This run uses the ASAP7 PDK with modified .lib files. The gates' delay, capacitance and power values were changed, so the results differ from those of the original ASAP7. The other PDK files (.lef, .gds, wire RC) are unchanged.

==> config.mk <==
export PLATFORM = asap7
export DESIGN_NAME = row_access_seq
export DESIGN_NICKNAME = d
export VERILOG_FILES = /design/src/rtl/row_access_pkg.sv /design/src/rtl/row_access_seq.sv
export SDC_FILE = /design/constraint.sdc
export NUM_CORES = 1
export LEC_CHECK = 0
export ABC_AREA = 1
export BUFFER_PORTS_ARGS = -buffer_cell BUFx2_ASAP7_75t_R
export CORE_MARGIN = 2
export CORE_UTILIZATION = 46
export CORNER = TC
export CTS_CLUSTER_SIZE = 24
export DETAILED_ROUTE_END_ITERATION = 7
export PLACE_DENSITY = 0.74
export SLEW_MARGIN = 30
export SYNTH_ARGS = -nofsm -noshare
export SYNTH_HDL_FRONTEND = slang
export SYNTH_SLANG_ARGS = --single-unit
export TC_NLDM_LIB_FILES = /design/modified/asap7sc7p5t_AO_RVT_TT_nldm_211120.lib /design/modified/asap7sc7p5t_INVBUF_RVT_TT_nldm_220122.lib /design/modified/asap7sc7p5t_OA_RVT_TT_nldm_211120.lib /design/modified/asap7sc7p5t_SIMPLE_RVT_TT_nldm_211120.lib /design/modified/asap7sc7p5t_SEQ_RVT_TT_nldm_220123.lib
==> constraint.sdc <==
# times in ps, capacitances in fF
create_clock -name clk -period 180 [get_ports clk]
set_input_delay 18 -clock clk [delete_from_list [all_inputs] [get_ports clk]]
set_output_delay 18 -clock clk [all_outputs]
set_load 1 [all_outputs]
==> src/rtl/row_access_pkg.sv <==
// row_access_pkg: state encoding and default phase lengths for row_access_seq
package row_access_pkg;

    typedef enum logic [2:0] {IDLE, PRECH, WL, SENSE, DONE} state_t;

    localparam int PRE_CYC_DEF   = 1;
    localparam int WL_CYC_DEF    = 2;
    localparam int SENSE_CYC_DEF = 1;

endpackage

==> src/rtl/row_access_seq.sv <==
// row_access_seq: Moore sequencer for one row access (precharge, word line, optional sense, done)
//   clk, rst_n            clock, async active-low reset
//   req, we, addr         request, write flag, row address (accepted only while ready)
//   ready                 idle, request may be accepted
//   pre_hi, pre_lo        latched address fields feeding the two 2-to-4 predecoders
//   precharge, wl_en,
//   write_en, sense_en    phase enables decoded from registered state
//   done                  one-cycle completion pulse
module row_access_seq
    import row_access_pkg::*;
#(
    parameter int PRE_CYC   = PRE_CYC_DEF,
    parameter int WL_CYC    = WL_CYC_DEF,
    parameter int SENSE_CYC = SENSE_CYC_DEF
) (
    input  logic       clk,
    input  logic       rst_n,
    input  logic       req,
    input  logic       we,
    input  logic [3:0] addr,
    output logic       ready,
    output logic [1:0] pre_hi,
    output logic [1:0] pre_lo,
    output logic       precharge,
    output logic       wl_en,
    output logic       write_en,
    output logic       sense_en,
    output logic       done
);

    localparam int MAXC = (PRE_CYC > WL_CYC) ? ((PRE_CYC > SENSE_CYC) ? PRE_CYC : SENSE_CYC)
                                              : ((WL_CYC > SENSE_CYC) ? WL_CYC : SENSE_CYC);
    localparam int CW   = $clog2(MAXC + 1);

    state_t          state, nxt;
    logic [CW-1:0]   cnt, cnt_nxt, reload;
    logic            we_q;
    logic            last;

    assign last = (cnt == '0);

    always_comb begin
        nxt = state;
        case (state)
            IDLE:    nxt = req ? PRECH : IDLE;
            PRECH:   nxt = last ? WL : PRECH;
            WL:      nxt = last ? (we_q ? DONE : SENSE) : WL;
            SENSE:   nxt = last ? DONE : SENSE;
            DONE:    nxt = IDLE;
            default: nxt = IDLE;
        endcase
    end

    // The shared counter holds (remaining cycles - 1) of the current phase;
    // every transition enters a different state, so a state change is a phase entry.
    always_comb begin
        reload  = (nxt == PRECH) ? CW'(PRE_CYC - 1) :
                  (nxt == WL)    ? CW'(WL_CYC - 1) :
                  (nxt == SENSE) ? CW'(SENSE_CYC - 1) : '0;
        cnt_nxt = (nxt != state) ? reload : (last ? cnt : cnt - CW'(1));
    end

    always_ff @(posedge clk or negedge rst_n) begin
        if (!rst_n) begin
            state  <= IDLE;
            cnt    <= '0;
            we_q   <= 1'b0;
            pre_hi <= 2'b00;
            pre_lo <= 2'b00;
        end else begin
            state <= nxt;
            cnt   <= cnt_nxt;
            if (state == IDLE && req) begin
                we_q   <= we;
                pre_hi <= addr[3:2];
                pre_lo <= addr[1:0];
            end
        end
    end

    assign ready     = (state == IDLE);
    assign precharge = (state == PRECH);
    assign wl_en     = (state == WL);
    assign write_en  = (state == WL) && we_q;
    assign sense_en  = (state == SENSE);
    assign done      = (state == DONE);

endmodule

==> asap7_excerpts/config.mk <==
# Excerpt of asap7/config.mk
# A value set with ?= is a default, which the design's own settings replace.
export DONT_USE_CELLS          = *x1p*_ASAP7* *xp*_ASAP7*
export DONT_USE_CELLS          += SDF* ICG*
export MIN_ROUTING_LAYER       ?= M2
export MIN_CLK_ROUTING_LAYER   ?= M4
export MAX_ROUTING_LAYER       ?= M7
==> asap7_excerpts/tech.lef <==
# Excerpt of asap7/lef/asap7_tech_1x_201209.lef
LAYER M2
  TYPE ROUTING ;
  DIRECTION HORIZONTAL ;
  WIDTH 0.018 ;
  PITCH 0.045 0.036 ;
END M2
LAYER M3
  TYPE ROUTING ;
  DIRECTION VERTICAL ;
  PITCH 0.036 ;
  WIDTH 0.018 ;
END M3
LAYER M4
  TYPE ROUTING ;
  DIRECTION HORIZONTAL ;
  PITCH 0.048 ;
  WIDTH 0.024 ;
END M4
LAYER M5
  TYPE ROUTING ;
  DIRECTION VERTICAL ;
  PITCH 0.048 ;
  WIDTH 0.024 ;
END M5
LAYER M6
  TYPE ROUTING ;
  DIRECTION HORIZONTAL ;
  PITCH 0.064 ;
  WIDTH 0.032 ;
END M6
LAYER M7
  TYPE ROUTING ;
  DIRECTION VERTICAL ;
  PITCH 0.064 ;
  WIDTH 0.032 ;
  TYPE ROUTING ;
  DIRECTION VERTICAL ;
END M7
# Excerpt of asap7/lef/asap7sc7p5t_28_R_1x_220121a.lef
SITE asap7sc7p5t
  CLASS CORE ;
  SIZE 0.054 BY 0.270 ;
END asap7sc7p5t
==> asap7_excerpts/setRC.tcl <==
# Excerpt of asap7/setRC.tcl
# Resistance in kohm and capacitance in fF, per um of wire. Final timing uses extracted values instead.
set_layer_rc -layer M2 -resistance 4.62311E-02 -capacitance 1.84542E-01
set_layer_rc -layer M3 -resistance 3.63251E-02 -capacitance 1.53955E-01
set_layer_rc -layer M4 -resistance 2.03083E-02 -capacitance 1.89434E-01
set_layer_rc -layer M5 -resistance 1.93005E-02 -capacitance 1.71593E-01
set_layer_rc -layer M6 -resistance 1.18619E-02 -capacitance 1.76146E-01
set_layer_rc -layer M7 -resistance 1.25311E-02 -capacitance 1.47030E-01
set_wire_rc -signal -resistance 3.23151E-02 -capacitance 1.73323E-01
set_wire_rc -clock -resistance 5.13971E-02 -capacitance 1.44549E-01
==> asap7_excerpts/modified/cells.lib <==
/* Modified .lib (not the original ASAP7 values) */
/* An excerpt, not the whole library; the values are the modified ones that the flow read. It holds,
   for a selection of cell families, the type with the most total area after synthesis (run 1). Some
   cells of the worst setup path after synthesis (run 1) are included. Delay tables are given for
   some arcs of that path, cut to the rows and columns near its slews and loads. Further tables are
   examples, with their first few index points only. Units and nominal conditions, the same in each
   file, are given once. Other cells, attributes and tables are omitted. */
/* /design/modified/asap7sc7p5t_AO_RVT_TT_nldm_211120.lib (modified) */
library (asap7sc7p5t_AO_RVT_TT_nldm_211120) {
  delay_model : table_lookup;
  capacitive_load_unit (1,ff);
  leakage_power_unit : "1pW";
  time_unit : "1ps";
  voltage_unit : "1V";
  nom_voltage : 0.7;
  lu_table_template (delay_template_7x7_x1) {
    variable_1 : input_net_transition;
    variable_2 : total_output_net_capacitance;
  }
  cell (AO21x1_ASAP7_75t_R) {
    area : 0.08748;
    leakage_power () {
      value : 146.813;
    }
    pin (Y) {
      direction : output;
      function : "(A1 * A2) + (B)";
      timing () {
        related_pin : "A1";
        timing_sense : positive_unate;
        timing_type : combinational;
        cell_rise (delay_template_7x7_x1) {
          index_1 ("5, 10");
          index_2 ("0.72, 1.44");
          values ( \
            "20.3625, 24.3591", \
            "21.7155, 25.7102" \
          );
        }
      }
    }
    pin (A1) {
      direction : input;
      capacitance : 0.489302;
    }
    pin (A2) {
      direction : input;
      capacitance : 0.501618;
    }
    pin (B) {
      direction : input;
      capacitance : 0.502249;
    }
  }
}
/* /design/modified/asap7sc7p5t_INVBUF_RVT_TT_nldm_220122.lib (modified) */
library (asap7sc7p5t_INVBUF_RVT_TT_nldm_211120) {
  lu_table_template (delay_template_7x7_x1) {
    variable_1 : input_net_transition;
    variable_2 : total_output_net_capacitance;
  }
  cell (BUFx6f_ASAP7_75t_R) {
    area : 0.1458;
    leakage_power () {
      value : 474.756;
    }
    pin (Y) {
      direction : output;
      function : "A";
      timing () {
        related_pin : "A";
        timing_sense : positive_unate;
        timing_type : combinational;
        cell_rise (delay_template_7x7_x1) {
          index_1 ("10, 20, 40");
          index_2 ("5.76, 11.52, 23.04");
          values ( \
            "24.6757, 30.2544, 40.6645", \
            "28.9932, 34.5488, 44.9495", \
            "35.6198, 41.2364, 51.6892" \
          );
        }
      }
    }
    pin (A) {
      direction : input;
      capacitance : 1.1307;
    }
  }
  cell (INVx1_ASAP7_75t_R) {
    area : 0.04374;
    leakage_power () {
      value : 51.6704;
    }
    pin (Y) {
      direction : output;
      function : "!A";
    }
    pin (A) {
      direction : input;
      capacitance : 0.638526;
    }
  }
  cell (INVx4_ASAP7_75t_R) {
    area : 0.08748;
    pin (Y) {
      direction : output;
      function : "!A";
      timing () {
        related_pin : "A";
        timing_sense : negative_unate;
        timing_type : combinational;
        cell_fall (delay_template_7x7_x1) {
          index_1 ("20, 40");
          index_2 ("2.88, 5.76");
          values ( \
            "13.2718, 17.8937", \
            "17.382, 23.8449" \
          );
        }
      }
    }
    pin (A) {
      direction : input;
      capacitance : 2.40654;
    }
  }
}
/* /design/modified/asap7sc7p5t_OA_RVT_TT_nldm_211120.lib (modified) */
library (asap7sc7p5t_OA_RVT_TT_nldm_211120) {
  lu_table_template (delay_template_7x7_x1) {
    variable_1 : input_net_transition;
    variable_2 : total_output_net_capacitance;
  }
  power_lut_template (power_template_7x7_x1) {
    variable_1 : input_transition_time;
    variable_2 : total_output_net_capacitance;
  }
  cell (OA21x2_ASAP7_75t_R) {
    area : 0.10206;
    leakage_power () {
      value : 170.709;
    }
    pin (Y) {
      direction : output;
      function : "(A1 * B) + (A2 * B)";
      timing () {
        related_pin : "A2";
        timing_sense : positive_unate;
        timing_type : combinational;
        cell_rise (delay_template_7x7_x1) {
          index_1 ("20, 40, 80");
          index_2 ("1.44, 2.88");
          values ( \
            "21.5701, 24.7585", \
            "26.1938, 29.4258", \
            "32.2688, 35.5255" \
          );
        }
      }
      internal_power () {
        related_pin : "B";
        when : "(!A1 * A2)";
        rise_power (power_template_7x7_x1) {
          index_1 ("5, 10, 20");
          index_2 ("1.44, 2.88, 5.76");
          values ( \
            "0.0961139, 0.100759, 0.105471", \
            "0.0940649, 0.0985695, 0.103402", \
            "0.0917493, 0.0938347, 0.0990836" \
          );
        }
      }
    }
    pin (A1) {
      direction : input;
      capacitance : 0.64898;
    }
    pin (A2) {
      direction : input;
      capacitance : 0.684322;
    }
    pin (B) {
      direction : input;
      capacitance : 0.670005;
    }
  }
}
/* /design/modified/asap7sc7p5t_SIMPLE_RVT_TT_nldm_211120.lib (modified) */
library (asap7sc7p5t_SIMPLE_RVT_TT_nldm_211120) {
  lu_table_template (delay_template_7x7_x1) {
    variable_1 : input_net_transition;
    variable_2 : total_output_net_capacitance;
  }
  power_lut_template (power_template_7x7_x1) {
    variable_1 : input_transition_time;
    variable_2 : total_output_net_capacitance;
  }
  cell (AND3x1_ASAP7_75t_R) {
    area : 0.08748;
    leakage_power () {
      value : 87.6612;
    }
    pin (Y) {
      direction : output;
      function : "(A * B * C)";
      timing () {
        related_pin : "A";
        timing_sense : positive_unate;
        timing_type : combinational;
        cell_rise (delay_template_7x7_x1) {
          index_1 ("5, 10, 20");
          index_2 ("0.72, 1.44, 2.88");
          values ( \
            "27.598, 32.3639, 40.5143", \
            "29.2307, 34.0562, 42.113", \
            "32.842, 37.5287, 45.6649" \
          );
        }
      }
    }
    pin (A) {
      direction : input;
      capacitance : 0.53078;
    }
    pin (B) {
      direction : input;
      capacitance : 0.497714;
    }
    pin (C) {
      direction : input;
      capacitance : 0.497061;
    }
  }
  cell (NAND2x1_ASAP7_75t_R) {
    area : 0.08748;
    leakage_power () {
      value : 139.59;
    }
    pin (Y) {
      direction : output;
      function : "(!A) + (!B)";
      timing () {
        related_pin : "B";
        timing_sense : negative_unate;
        timing_type : combinational;
        cell_rise (delay_template_7x7_x1) {
          index_1 ("5, 10, 20, 40");
          index_2 ("1.44, 2.88");
          values ( \
            "10.9085, 16.4769", \
            "12.5102, 18.0902", \
            "15.9409, 21.5189", \
            "21.3867, 28.3919" \
          );
        }
      }
      internal_power () {
        related_pin : "B";
        rise_power (power_template_7x7_x1) {
          index_1 ("5, 10");
          index_2 ("0.72, 1.44");
          values ( \
            "0.149299, 0.155238", \
            "0.143426, 0.148079" \
          );
        }
      }
    }
    pin (A) {
      direction : input;
      capacitance : 0.910968;
    }
    pin (B) {
      direction : input;
      capacitance : 0.911105;
    }
  }
  cell (NAND3x2_ASAP7_75t_R) {
    area : 0.2916;
    pin (Y) {
      direction : output;
      function : "(!A) + (!B) + (!C)";
      timing () {
        related_pin : "C";
        timing_sense : negative_unate;
        timing_type : combinational;
        cell_rise (delay_template_7x7_x1) {
          index_1 ("40, 80, 160");
          index_2 ("1.44, 2.88, 5.76, 11.52");
          values ( \
            "25.4248, 28.8732, 34.6869, 45.8899", \
            "35.269, 39.6243, 47.4299, 60.1789", \
            "49.2542, 55.0493, 65.959, 83.1506" \
          );
        }
      }
    }
    pin (A) {
      direction : input;
      capacitance : 2.43233;
    }
    pin (B) {
      direction : input;
      capacitance : 2.37762;
    }
    pin (C) {
      direction : input;
      capacitance : 2.1939;
    }
  }
  cell (NOR2x1_ASAP7_75t_R) {
    area : 0.08748;
    leakage_power () {
      value : 77.9597;
    }
    pin (Y) {
      direction : output;
      function : "(!A * !B)";
      timing () {
        related_pin : "A";
        timing_sense : negative_unate;
        timing_type : combinational;
        cell_rise (delay_template_7x7_x1) {
          index_1 ("5, 10");
          index_2 ("0.72, 1.44, 2.88");
          values ( \
            "12.155, 15.8294, 23.068", \
            "14.1242, 17.8276, 25.1039" \
          );
        }
      }
    }
    pin (A) {
      direction : input;
      capacitance : 1.33181;
    }
    pin (B) {
      direction : input;
      capacitance : 1.35285;
    }
  }
  cell (OR3x1_ASAP7_75t_R) {
    area : 0.08748;
    leakage_power () {
      value : 119.532;
    }
    pin (Y) {
      direction : output;
      function : "(A) + (B) + (C)";
      timing () {
        related_pin : "A";
        timing_sense : positive_unate;
        timing_type : combinational;
        cell_rise (delay_template_7x7_x1) {
          index_1 ("5, 10");
          index_2 ("0.72, 1.44");
          values ( \
            "14.9013, 18.3288", \
            "16.778, 20.1991" \
          );
        }
      }
    }
    pin (A) {
      direction : input;
      capacitance : 0.567849;
    }
    pin (B) {
      direction : input;
      capacitance : 0.53094;
    }
    pin (C) {
      direction : input;
      capacitance : 0.531214;
    }
  }
  cell (TIEHIx1_ASAP7_75t_R) {
    area : 0.04374;
    leakage_power () {
      value : 1.29771;
    }
    pin (H) {
      direction : output;
      function : "1";
    }
  }
}
/* /design/modified/asap7sc7p5t_SEQ_RVT_TT_nldm_220123.lib (modified) */
library (asap7sc7p5t_SEQ_RVT_TT_nldm_220123) {
  lu_table_template (delay_template_7x7) {
    variable_1 : input_net_transition;
    variable_2 : total_output_net_capacitance;
  }
  power_lut_template (passive_power_template_7x1) {
    variable_1 : input_transition_time;
  }
  cell (DFFASRHQNx1_ASAP7_75t_R) {
    area : 0.37908;
    leakage_power () {
      value : 392.435;
    }
    pin (QN) {
      direction : output;
      function : "IQN";
      timing () {
        related_pin : "CLK";
        timing_sense : non_unate;
        timing_type : rising_edge;
        cell_fall (delay_template_7x7) {
          index_1 ("5, 10");
          index_2 ("5.76, 11.52");
          values ( \
            "66.9356, 84.8758", \
            "68.3708, 86.315" \
          );
        }
      }
    }
    pin (CLK) {
      direction : input;
      capacitance : 0.55085;
      internal_power () {
        when : "(!D * !RESETN * !SETN * !QN)";
        rise_power (passive_power_template_7x1) {
          index_1 ("5, 10, 20");
          values ( \
            "0.178899, 0.176952, 0.173683" \
          );
        }
      }
    }
    pin (D) {
      direction : input;
      capacitance : 0.668398;
    }
    pin (RESETN) {
      direction : input;
      capacitance : 0.88035;
    }
    pin (SETN) {
      direction : input;
      capacitance : 1.28455;
    }
    ff (IQN,IQNN) {
      clear : "!SETN";
      clocked_on : "CLK";
      next_state : "!D";
      preset : "!RESETN";
    }
  }
}
# results with the modified .lib
Yosys cells after proc, flatten, opt, wreduce, memory -nomap -nowiden --
Cells that the tools add are included.
Word-level totals: register bits after elaboration 10, output and inout port bits 10, logic and storage cells 28
Cells by class: $add $sub $neg 1, eq/ne operators 8, muxes and demuxes 10, reduce and logical (&&, ||, !) cells 4
Operators with widths (count):
- 3-bit case mux with 4 select lines | 1
- 3-bit by 2-bit equality test with 1-bit output, second input constant | 3
- 3-bit 2-to-1 mux | 3
- 3-bit by 1-bit equality test with 1-bit output, second input constant | 2
- 2-bit 2-to-1 mux | 3
- 3-bit equality test, second input constant | 1
- 3-bit zero test | 1
- 1-bit 2-to-1 mux | 3
- 3-bit != test | 1
- 1-bit logical AND | 2
- 2-bit zero test | 1
- 2-bit by 1-bit != test with 1-bit output, second input constant | 1
- 2-bit by 1-bit subtractor with 2-bit output, second input constant | 1

Logic depth before layout (Yosys ltp) --
Gate-level depths: netlist (run 1).
depth in word-level cells 7, mapped depth 7, depth with buffers taken out 5

Worst setup path before layout (run 1) --
Ideal clock, no wire load.
kind register -> register, from register state[2], to register pre_hi[0], library setup time 15.5 ps, data arrival time 185.1 ps, required time 164.5 ps, setup slack -20.6 ps, cell stages (with the launch flop) 6, clock period less this slack 200.6 ps, cells stage by stage DFFASRHQNx1 -> NAND3x2 -> INVx4 -> NAND2x1 -> BUFx6f -> OA21x2
On the way: longest elaborated chain between the ends 2
Ends and longest elaborated chain:
- from (decl) | line row_access_seq.sv:35 | state_t state, nxt;
- from (signal assigned) | line row_access_seq.sv:71 | state <= nxt;
- 3-bit zero test
- via ready | line row_access_seq.sv:21 | output logic ready,
- 1-bit logical AND | line row_access_seq.sv:73 | if (state == IDLE && req) begin
- to (signal assigned) | line row_access_seq.sv:75 | pre_hi <= addr[3:2];
- to (decl) | line row_access_seq.sv:22 | output logic [1:0] pre_hi,
The timed path passes the listed nets, and every way through them passes these cells. A chain may end at the register's enable or synchronous reset.

Final worst setup path (run 1) --
from register state[1], to output port write_en
On the way: longest elaborated chain between the ends 2
Ends and longest elaborated chain:
- 3-bit by 2-bit equality test with 1-bit output | line row_access_seq.sv:84 | assign write_en = (state == WL) && we_q;
- 1-bit logical AND | line row_access_seq.sv:84
- to (decl) | line row_access_seq.sv:26 | output logic write_en,
Every way passes these cells.

The excerpt's cells in the synthesized netlist (run 1) --
Cells by type:
- DFFASRHQNx1 | count 10, area 3.791 µm²
- NAND2x1 | count 11, area 0.962 µm²
- OA21x2 | count 5, area 0.510 µm²
- INVx1 | count 11, area 0.481 µm²
- OR3x1 | count 4, area 0.350 µm²
- BUFx6f | count 2, area 0.292 µm²
- NAND3x2 | count 1, area 0.292 µm²
- AND3x1 | count 2, area 0.175 µm²
- AO21x1 | count 2, area 0.175 µm²
- INVx4 | count 2, area 0.175 µm²
- NOR2x1 | count 2, area 0.175 µm²
- TIEHIx1 | count 1, area 0.044 µm²
- types not in the excerpt (7) | count 8, area 1.006 µm²
- total | count 61, area 8.427 µm²

Worst setup path after synthesis (run 1), arc by arc --
Ideal clock, no wire load.
Launch: kind register -> register, clock arrival at the launching flip-flop 0.0 ps
Arcs:
- DFFASRHQNx1 | pins CLK to QN, transitions rise to fall, slew at the input 0.0 ps, fanout 5, load capacitance 6.98 fF, cell delay 69.3 ps
- NAND3x2 | pins C to Y, transitions fall to rise, slew at the input 53.1 ps, fanout 2, load capacitance 2.99 fF, cell delay 32.6 ps
- INVx4 | pins A to Y, transitions rise to fall, slew at the input 33.4 ps, fanout 2, load capacitance 1.91 fF, cell delay 14.1 ps
- NAND2x1 | pins B to Y, transitions fall to rise, slew at the input 14.9 ps, fanout 2, load capacitance 2.04 fF, cell delay 16.5 ps
- BUFx6f | pins A to Y, transitions rise to rise, slew at the input 23.3 ps, fanout 10, load capacitance 8.17 fF, cell delay 32.4 ps
- OA21x2 | pins A2 to Y, transitions rise to rise, slew at the input 21.6 ps, fanout 1, load capacitance 0.67 fF, cell delay 20.2 ps
End of the path: data arrival time 185.1 ps, required time 164.5 ps, setup slack -20.6 ps

# results with the modified .lib
==> results.toml, run 1 <==
[die]
start_util_pct = 49.4
ioPinCount = 18
die_area_sq_um = 68.6
coreArea_sq_um = 17.1
core.rowCount = 15
die_h_um = 8.28
fp.dieW_um = 8.28

[setup_path]
path_class = "register to output pin"
path_cells = "INVx2, NAND2x1, INVx2, NAND2x1, NOR2x1, BUFx3"
endpoint_kind = "output pin"
worstSetupStartpointType = "register"
slowest_stage = "DFFASRHQNx1"
cp.required_ps = 162
slowest_delay_ps = 63
cp_data_arrival_time_ps = 234
worstPathMaxFanout = 4

[power_and_ir_drop]
peakVddDrop_v = 0.00776
leakage_nw = 12.1
power_mw = 0.374
power_density_nw_per_um2 = 29000

[sta]
slew_headroom_pct = 78.8
clock_skew_ps = 3.25
tightest_slew_ps = 67.9
fin_ws_ps = -71.7
finalCritPeriodShare_pct = 140
drv_slew = 0
grt_setup_unrepaired = "yes"
fin_crit_ps = 252
setup_viol = 15
fmax_mhz = 3970
hold_viol_final = 0
whs_ps = 5.65

[synthesis]
synth_cells = 61
avgSynthCellArea_sq_um = 0.138
synth_compound_area_share_pct = 12.6
synth_top_area_cell = "DFFASRHQNx1"
synth_commonest_cells = "INVx1 (11), NAND2x1 (11), DFFASRHQNx1 (10)"
synth-seq-cells = 10
synth_fa_ha_area_share_pct = 0
ys_top_cells_by_area = "DFFASRHQNx1 (45%), NAND2x1 (11%), OA21x2 (6.1%), INVx1 (5.7%), OR3x1 (4.2%)"
syn-cell-area_sq_um = 8.43
synthFlopType = "DFFASRHQNx1"
ys_types = 19
synth-xor-area-share_pct = 0
synth-seq-area-share_pct = 45.0
netlist.area_leader.share_pct = 45.0
yosysWarnings = 1
yosys.area_share.simple_pct = 29.8
synth_comb_area_leader = "simple AND/OR/NAND/NOR gates"
ys_async_sr_fraction_pct = 100

[job]
maxCapViolations = 0

[detailed_routing]
m2_length_um = 59
routedWlPerCell_um = 1.29
routed_wl_um = 177
drt-initial-drc-count = 6
vias = 649
via_per_inst = 4.74
route.m3.wl_um = 90
first_pass_iters = 2
m4WireLength_um = 21
route.detailed.drc = 0
ant_nets = 0

[global_route]
grt_pass1_wl_um = 300
overflow = 0
grt_start_max_net_pins = 11
grt_pass1_vias = 680
grt_use_total_pct = 3.49

[placement]
hpwl_um = 138
io_buffers = 17
placed_area_sq_um = 11.5
place_congestion = 0.500

[clock_network]
h-tree-depth = 1
path_clk_slew_ps = 26
cts_sinks = 10
cts_max_path_buffers = 2
cts_tree = "built"
cts_buffers = 3
clk_latency_ps = 52
root_buffer = "BUFx2"

[layout]
fin_nets = 117
antennaDiodeCount = 0
finalCoreUtilization_pct = 75.6
drive_gt1_share_pct = 52.3
fin_area_sq_um = 12.9
area_delta_synth_final_pct = 53.1

[hold_path]
hold_class = "input port to register"

[outcome]
status = "finished, violations left"
violations = "negative setup slack"
[critical path, delay by kind of cell, from the launching register on]
family / cells / cell delay (ps)
buffers and inverters: 3 / 63
DFF: 1 / 63
and+or+nand+nor: 3 / 54
[cell usage in the layout, fill, tap and decap left out, types with 3 or more instances in the layout]
cell / Yosys / layout
TIEHIx1: 1 / 10
BUFx3: 0 / 14
OR3x1: 4 / 4
OA21x2: 5 / 5
INVx2: 0 / 3
INVx1: 11 / 8
BUFx2: 0 / 22
NAND2x1: 11 / 10
DFFASRHQNx1: 10 / 10
NAND2x2: 1 / 3
[state kept, by name, indices dropped and copies added (netlist names)]
name	count
pre_lo	2
state	3
we_q	1
pre_hi	2
cnt	2
[cell type report]
| type | count | area (sq um) |
|---|---|---|
| fill | 94 | 4.16 |
| tap | 30 | 0.875 |
| sequential | 10 | 3.79 |
| inverter | 14 | 0.773 |
| tie | 10 | 0.437 |
| timing repair buffer | 35 | 2.90 |
| clock buffer | 3 | 0.219 |
| multi-input combinational | 35 | 3.91 |
[logic make-up after synthesis]
logic type,after synthesis
buf+inv,16
other cells,1
flops,10
simple gates,24
compound gates,10
[layer usage]
metal  part of all wire, %  vias to the layer above  GRT usage, %
M1                       -                      267             -
M6                       0                        0             0
M5                     2.8                        0          1.15
M2                      33                      339          6.17
M4                      12                       11          2.34
M7                       0                        -             0
M3                      51                       32          7.30
[report_power, final]
group	switching [mW]	leakage (nW)	internal, mW	total, mW
clock network	0.0222	0.237	0.0133	0.0355
logic	0.134	9.53	0.105	0.239
registers	0.0316	2.34	0.0678	0.0994
[metrics by stage]
| stage | cells | setup slack, ps | TNS (ps) |
|---|---|---|---|
| 3_5_place_dp | 123 | -24.1 | -211 |
| 6_report | 137 | -71.7 | -573 |
| 4_1_cts | 138 | -73.4 | -581 |
| 5_1_grt | 137 | -82.1 | -689 |
| 3_3_place_gp | 123 | -19.2 | -188 |
| 2_1_floorplan | 70 | -19.8 | -85.2 |
[worst paths after layout]
check | slack (ps) | start | to | cells after the start
max in group asynchronous | 141 | rst_n | pre_lo[0] | 3
worst max register to register | -38 | state[2] | cnt[1] | 5
min in group asynchronous | 18 | rst_n | state[1] | 3
worst min-delay path | 6 | req | state[0] | 3
worst min register to register | 60 | pre_hi[1] | pre_hi[1] | 2
worst max-delay path | -72 | state[1] | write_en | 6
[what timing repair did]
action | in CTS | in global routing
hold endpoints to repair | 15 | 0
setup endpoints to repair | 15 | 15
setup buffers | 4 | 1
pin swaps | 3 | 3
resized for setup | 10 | 0
cloned | 1 | 0
hold buffers | 7 | 0
Power figures use the tool's default switching activity.
==> run 2: changes to the inputs <==
- CELL_PAD_IN_SITES_DETAIL_PLACEMENT: unset -> 1
- CELL_PAD_IN_SITES_GLOBAL_PLACEMENT: unset -> 1
- CORE_UTILIZATION: 46 -> 36
# results with the modified .lib
==> run 2 against run 1 <==
  * The run still ends with negative setup slack unresolved
  * Sequential power shrank 4.1%
  * Final area grew 6.4%
  * Total power grew 14%
  * Fmax shrank 1.1%
  * Hold slack lost 3.7 ps
  * Clock-buffer cell count grew 1
  * Die area grew 14%
  * Non-clock buffer count grew 3
  * Sequential share of layout area shrank 1.8 points
  * Global-route usage is essentially flat
  * Critical path type unchanged
  * Largest cell class unchanged
  * Highest routed layer unchanged
==> results.toml, run 2 (synthesized netlist as in run 1, its figures left out) <==
[clock_network]
cts_max_path_buffers = 2
cts_tree = "built"
path_clk_slew_ps = 34
h-tree-depth = 1
cts_buffers = 3
root_buffer = "BUFx2"
clk_latency_ps = 57
cts_sinks = 10

[sta]
fin_crit_ps = 254
fin_ws_ps = -74.4
slew_headroom_pct = 79.4
hold_viol_final = 0
tightest_slew_ps = 66.0
timing.setup.tns_ps = -675
drv_slew = 0
finalCritPeriodShare_pct = 141
grt_setup_unrepaired = "yes"
fmax_mhz = 3930
clock_skew_ps = 4.67
setup_viol = 16

[die]
coreArea_sq_um = 21.8
die_h_um = 8.84
start_util_pct = 38.6
die_area_sq_um = 78.1
core.rowCount = 17
ioPinCount = 18
fp.dieW_um = 8.84

[layout]
finalCoreUtilization_pct = 63.0
drive_gt1_share_pct = 54.1
layout_common_cells = "BUFx2 (21), BUFx3 (13), NAND2x1 (10), DFFASRHQNx1 (10), TIEHIx1 (10)"
area_delta_synth_final_pct = 63.0
largest_register_ff_count = 3
final_common_cell = "BUFx2"
antennaDiodeCount = 0
fin_area_sq_um = 13.7
regMostFlops = "state"
fin_nets = 120

[detailed_routing]
via_per_inst = 4.70
drt-initial-drc-count = 13
ant_nets = 0
route.detailed.drc = 0
routedWlPerCell_um = 1.45
routed_wl_um = 210
vias = 681
first_pass_iters = 2

[hold_path]
hold_class = "input port to register"

[global_route]
grt_use_total_pct = 3.50
grt_pass1_vias = 696
overflow = 0
grt_pass1_wl_um = 343
grt_start_max_net_pins = 11

[power_and_ir_drop]
power_density_nw_per_um2 = 31000
leakage_nw = 13.4
power_mw = 0.426
peakVddDrop_v = 0.0110

[setup_path]
reg2regPathDepth = 6
path_cells = "NAND2x1, INVx2, NAND2x1, NOR2x1, BUFx3"
path_class = "register to output pin"
r2r_start = "state[0]"
critPathCapture = "write_en"
cp_common_cell = "NAND2x1"
endpoint_kind = "output pin"
slowest_delay_ps = 71
cp.required_ps = 162
slowest_stage = "DFFASRHQNx1"
rr_endpoint = "pre_hi[1]"
cp-startpoint = "state[2]"
r2r_setup_slack_ps = -42
worstSetupStartpointType = "register"
cp_data_arrival_time_ps = 236
worstPathMaxFanout = 4

[placement]
place_congestion = 0.470
io_buffers = 17
placed_area_sq_um = 11.6
hpwl_um = 157

[job]
maxCapViolations = 0

[outcome]
violations = "negative setup slack"
status = "finished, violations left"
## run 2: area by class of cell
type / count / area (sq um)
sequential: 10 / 3.79
tap: 34 / 0.991
clock buffer: 4 / 0.365
inverter: 14 / 0.773
fill: 172 / 8.08
tie: 10 / 0.437
timing repair buffer: 38 / 3.47
multi-input combinational: 35 / 3.91
## run 2: how the worst min path moves through the flow
stage / start / end / slack [ps] / depth (start not counted)
floorplan: rst_n / cnt[0] / 0.4 / 0
global placement: rst_n / pre_lo[1] / 37 / 1
detailed placement: rst_n / pre_lo[1] / 37 / 1
CTS: req / state[0] / 3 / 3
global route: req / state[0] / 4 / 3
finish: req / state[0] / 2 / 3
## run 2: power by group
group          leakage [nW]  switching [mW]  internal (mW)
sequential             2.34          0.0277         0.0677
clock                 0.475          0.0290         0.0245
combinational          10.6           0.148          0.129
total                  13.4           0.205          0.221
## run 2: per-layer routing
metal  vias to the layer above  global-route usage [%]  routed length (um)
M7                           -                       0                   0
M6                           0                       0                   0
M5                           0                    1.06                   9
M4                          11                    1.68                  19
M3                          41                    7.32                 109
M2                         355                    6.85                  72
M1                         274                       -                   -
## run 2: timing repair
| action | 4_1_cts | 5_1_grt |
|---|---|---|
| endpoints found under the hold margin | 15 | 0 |
| gates cloned | 1 | 0 |
| pin swaps | 11 | 10 |
| hold buffers | 7 | 0 |
| gates resized for setup | 13 | 1 |
| setup buffers | 8 | 3 |
| endpoints found under the setup margin | 16 | 17 |
## run 2: stage by stage
stage               hold WS [ps]  setup WS, ps  cells
floorplan                  0.435         -19.8     70
global placement            36.6         -26.8    126
detailed placement          37.2         -31.4    126
CTS                         3.42         -70.7    145
global route                4.26         -82.7    145
finish                      1.96         -74.4    145
## run 2: worst max-delay path: cells and delay by family (launching register included)
| kind | cells | cell delay, ps |
|---|---|---|
| and+or+nand+nor | 3 | 63 |
| buffers and inverters | 2 | 46 |
| DFF | 1 | 71 |
==> run 3: changes to the inputs <==
- MAX_ROUTING_LAYER: unset -> M5
# results with the modified .lib
==> run 3 against run 2 <==
  * The flow still finishes with violations (negative setup slack)
  * Sequential power is 0.7% lower
  * Clock power down 8.8%
  * Clock-buffer cell count unchanged
  * Cell count up 2.1%
  * First-iteration DRC count down 92%
  * Fmax grew 1.4%
  * Worst setup slack gained 3.5 ps
  * Core utilization up 1.5 points
  * Hold slack better by 3.8 ps
  * Largest power group unchanged
==> results.toml, run 3 (synthesized netlist as in run 1, its figures left out) <==
[outcome]
status = "finished, violations left"
violations = "negative setup slack"

[detailed_routing]
routed_wl_um = 219
vias = 662
ant_nets = 0
drt-initial-drc-count = 1
via_per_inst = 4.47
first_pass_iters = 2
route.detailed.drc = 0
routedWlPerCell_um = 1.48

[global_route]
overflow = 0
grt_use_total_pct = 4.61
grt_pass1_wl_um = 352
grt_pass1_vias = 729
grt_start_max_net_pins = 11

[clock_network]
cts_tree = "built"
cts_max_path_buffers = 2
path_clk_slew_ps = 28
root_buffer = "BUFx2"
cts_sinks = 10
cts_buffers = 3
h-tree-depth = 1
clk_latency_ps = 54

[placement]
io_buffers = 17
place_congestion = 0.505
dp_cells = 126
hpwl_um = 151
placed_area_sq_um = 11.6

[die]
coreArea_sq_um = 21.8
fp.dieW_um = 8.84
core.rowCount = 17
start_util_pct = 38.6
ioPinCount = 18
die_h_um = 8.84
die_area_sq_um = 78.1

[sta]
tightest_slew_ps = 65.6
fmax_mhz = 3980
setup_viol = 16
slew_headroom_pct = 79.5
clock_skew_ps = 3.84
drv_slew = 0
fin_crit_ps = 251
fin_ws_ps = -71.0
grt_setup_unrepaired = "yes"
finalCritPeriodShare_pct = 139
hold_viol_final = 0

[hold_path]
hold_depth = 3
hold_class = "input port to register"

[layout]
fin_nets = 123
final_common_cell = "BUFx2"
largest_register_ff_count = 3
area_delta_synth_final_pct = 66.8
antennaDiodeCount = 0
regMostFlops = "state"
fin_area_sq_um = 14.1
layout.cells.non_filler = 148
layout_common_cells = "BUFx2 (21), BUFx3 (15), NAND2x1 (10), DFFASRHQNx1 (10), TIEHIx1 (10)"
drive_gt1_share_pct = 55.3

[power_and_ir_drop]
leakage_nw = 14.1
peakVddDrop_v = 0.0111
power_density_nw_per_um2 = 31100

[setup_path]
slowest_delay_ps = 70
cp_top_family = "flip-flops"
worstSetupStartpointType = "register"
cp_common_cell = "NAND2x1"
cp_data_arrival_time_ps = 233
cp.required_ps = 162
path_cells = "NAND2x1, INVx2, NAND2x1, NOR2x1, BUFx3"
worstPathMaxFanout = 4
slowest_stage = "DFFASRHQNx1"
endpoint_kind = "output pin"
reg2regPathDepth = 6
path_class = "register to output pin"
critical_path_buf_inv_count = 2
cp_num_cells = 5

[job]
maxCapViolations = 0
==> run 3: routing by layer <==
metal / track usage [%] / vias to the layer above / routed length [um]
M1: - / 280 / -
M4: 1.99 / 14 / 12
M5: 1.22 / 0 / 10
M6: - / 0 / 0
M2: 6.63 / 347 / 82
M7: - / - / 0
M3: 7.36 / 21 / 113
==> run 3: path summary, 6_finish.rpt <==
path	startpoint	end	slack, ps
worst max-delay path	state[2]	write_en	-71
worst min-delay path	req	state[0]	6
worst max register to register	state[2]	pre_hi[1]	-43
worst min register to register	pre_lo[0]	pre_lo[0]	59
max in group asynchronous	rst_n	state[1]	144
min in group asynchronous	rst_n	pre_lo[1]	16
==> run 3: repair_timing <==
item / in CTS / in global routing
endpoints found under the hold margin: 15 / 0
setup endpoints to repair: 16 / 18
resized for setup: 15 / 1
hold buffers: 7 / 0
setup buffers: 7 / 6
gates cloned: 1 / 0
pin swaps: 9 / 9
==> run 3: layout make-up <==
class	count	area, sq um
Clock buffer	4	0.365
Fill cell	176	7.76
Inverter	14	0.773
Multi-Input combinational cell	35	3.91
Sequential cell	10	3.79
Tap cell	34	0.991
Tie cell	10	0.437
Timing Repair Buffer	41	3.79
==> run 3: worst reg2reg max path, stage delays in order (launching register included) <==
cell         delay (ps)
DFFASRHQNx1          70
BUFx3                41
NAND3x2              17
INVx4                14
BUFx6f               26
NAND2x2              18
OA21x2               24
==> run 3: through the flow <==
stage / hold slack (ps) / worst slack (ps) / power [mW] / setup TNS (ps) / util (%)
after detailed placement: 36.4 / -32.6 / 0.310 / -236 / 53.1
after global routing: 4.28 / -82.1 / 0.458 / -770 / 64.4
after floorplan: 0.435 / -19.8 / 0.248 / -85.2 / -
after global placement: 36.6 / -26.8 / 0.306 / -199 / 53.1
final: 5.81 / -71.0 / 0.437 / -658 / 64.4
after CTS: 4.59 / -78.9 / 0.422 / -665 / 62.6
==> run 3: power breakdown <==
| part | total [mW] | internal (mW) | switching (mW) |
|---|---|---|---|
| combinational | 0.293 | 0.139 | 0.155 |
| clock | 0.0489 | 0.0245 | 0.0245 |
| sequential | 0.0946 | 0.0678 | 0.0268 |
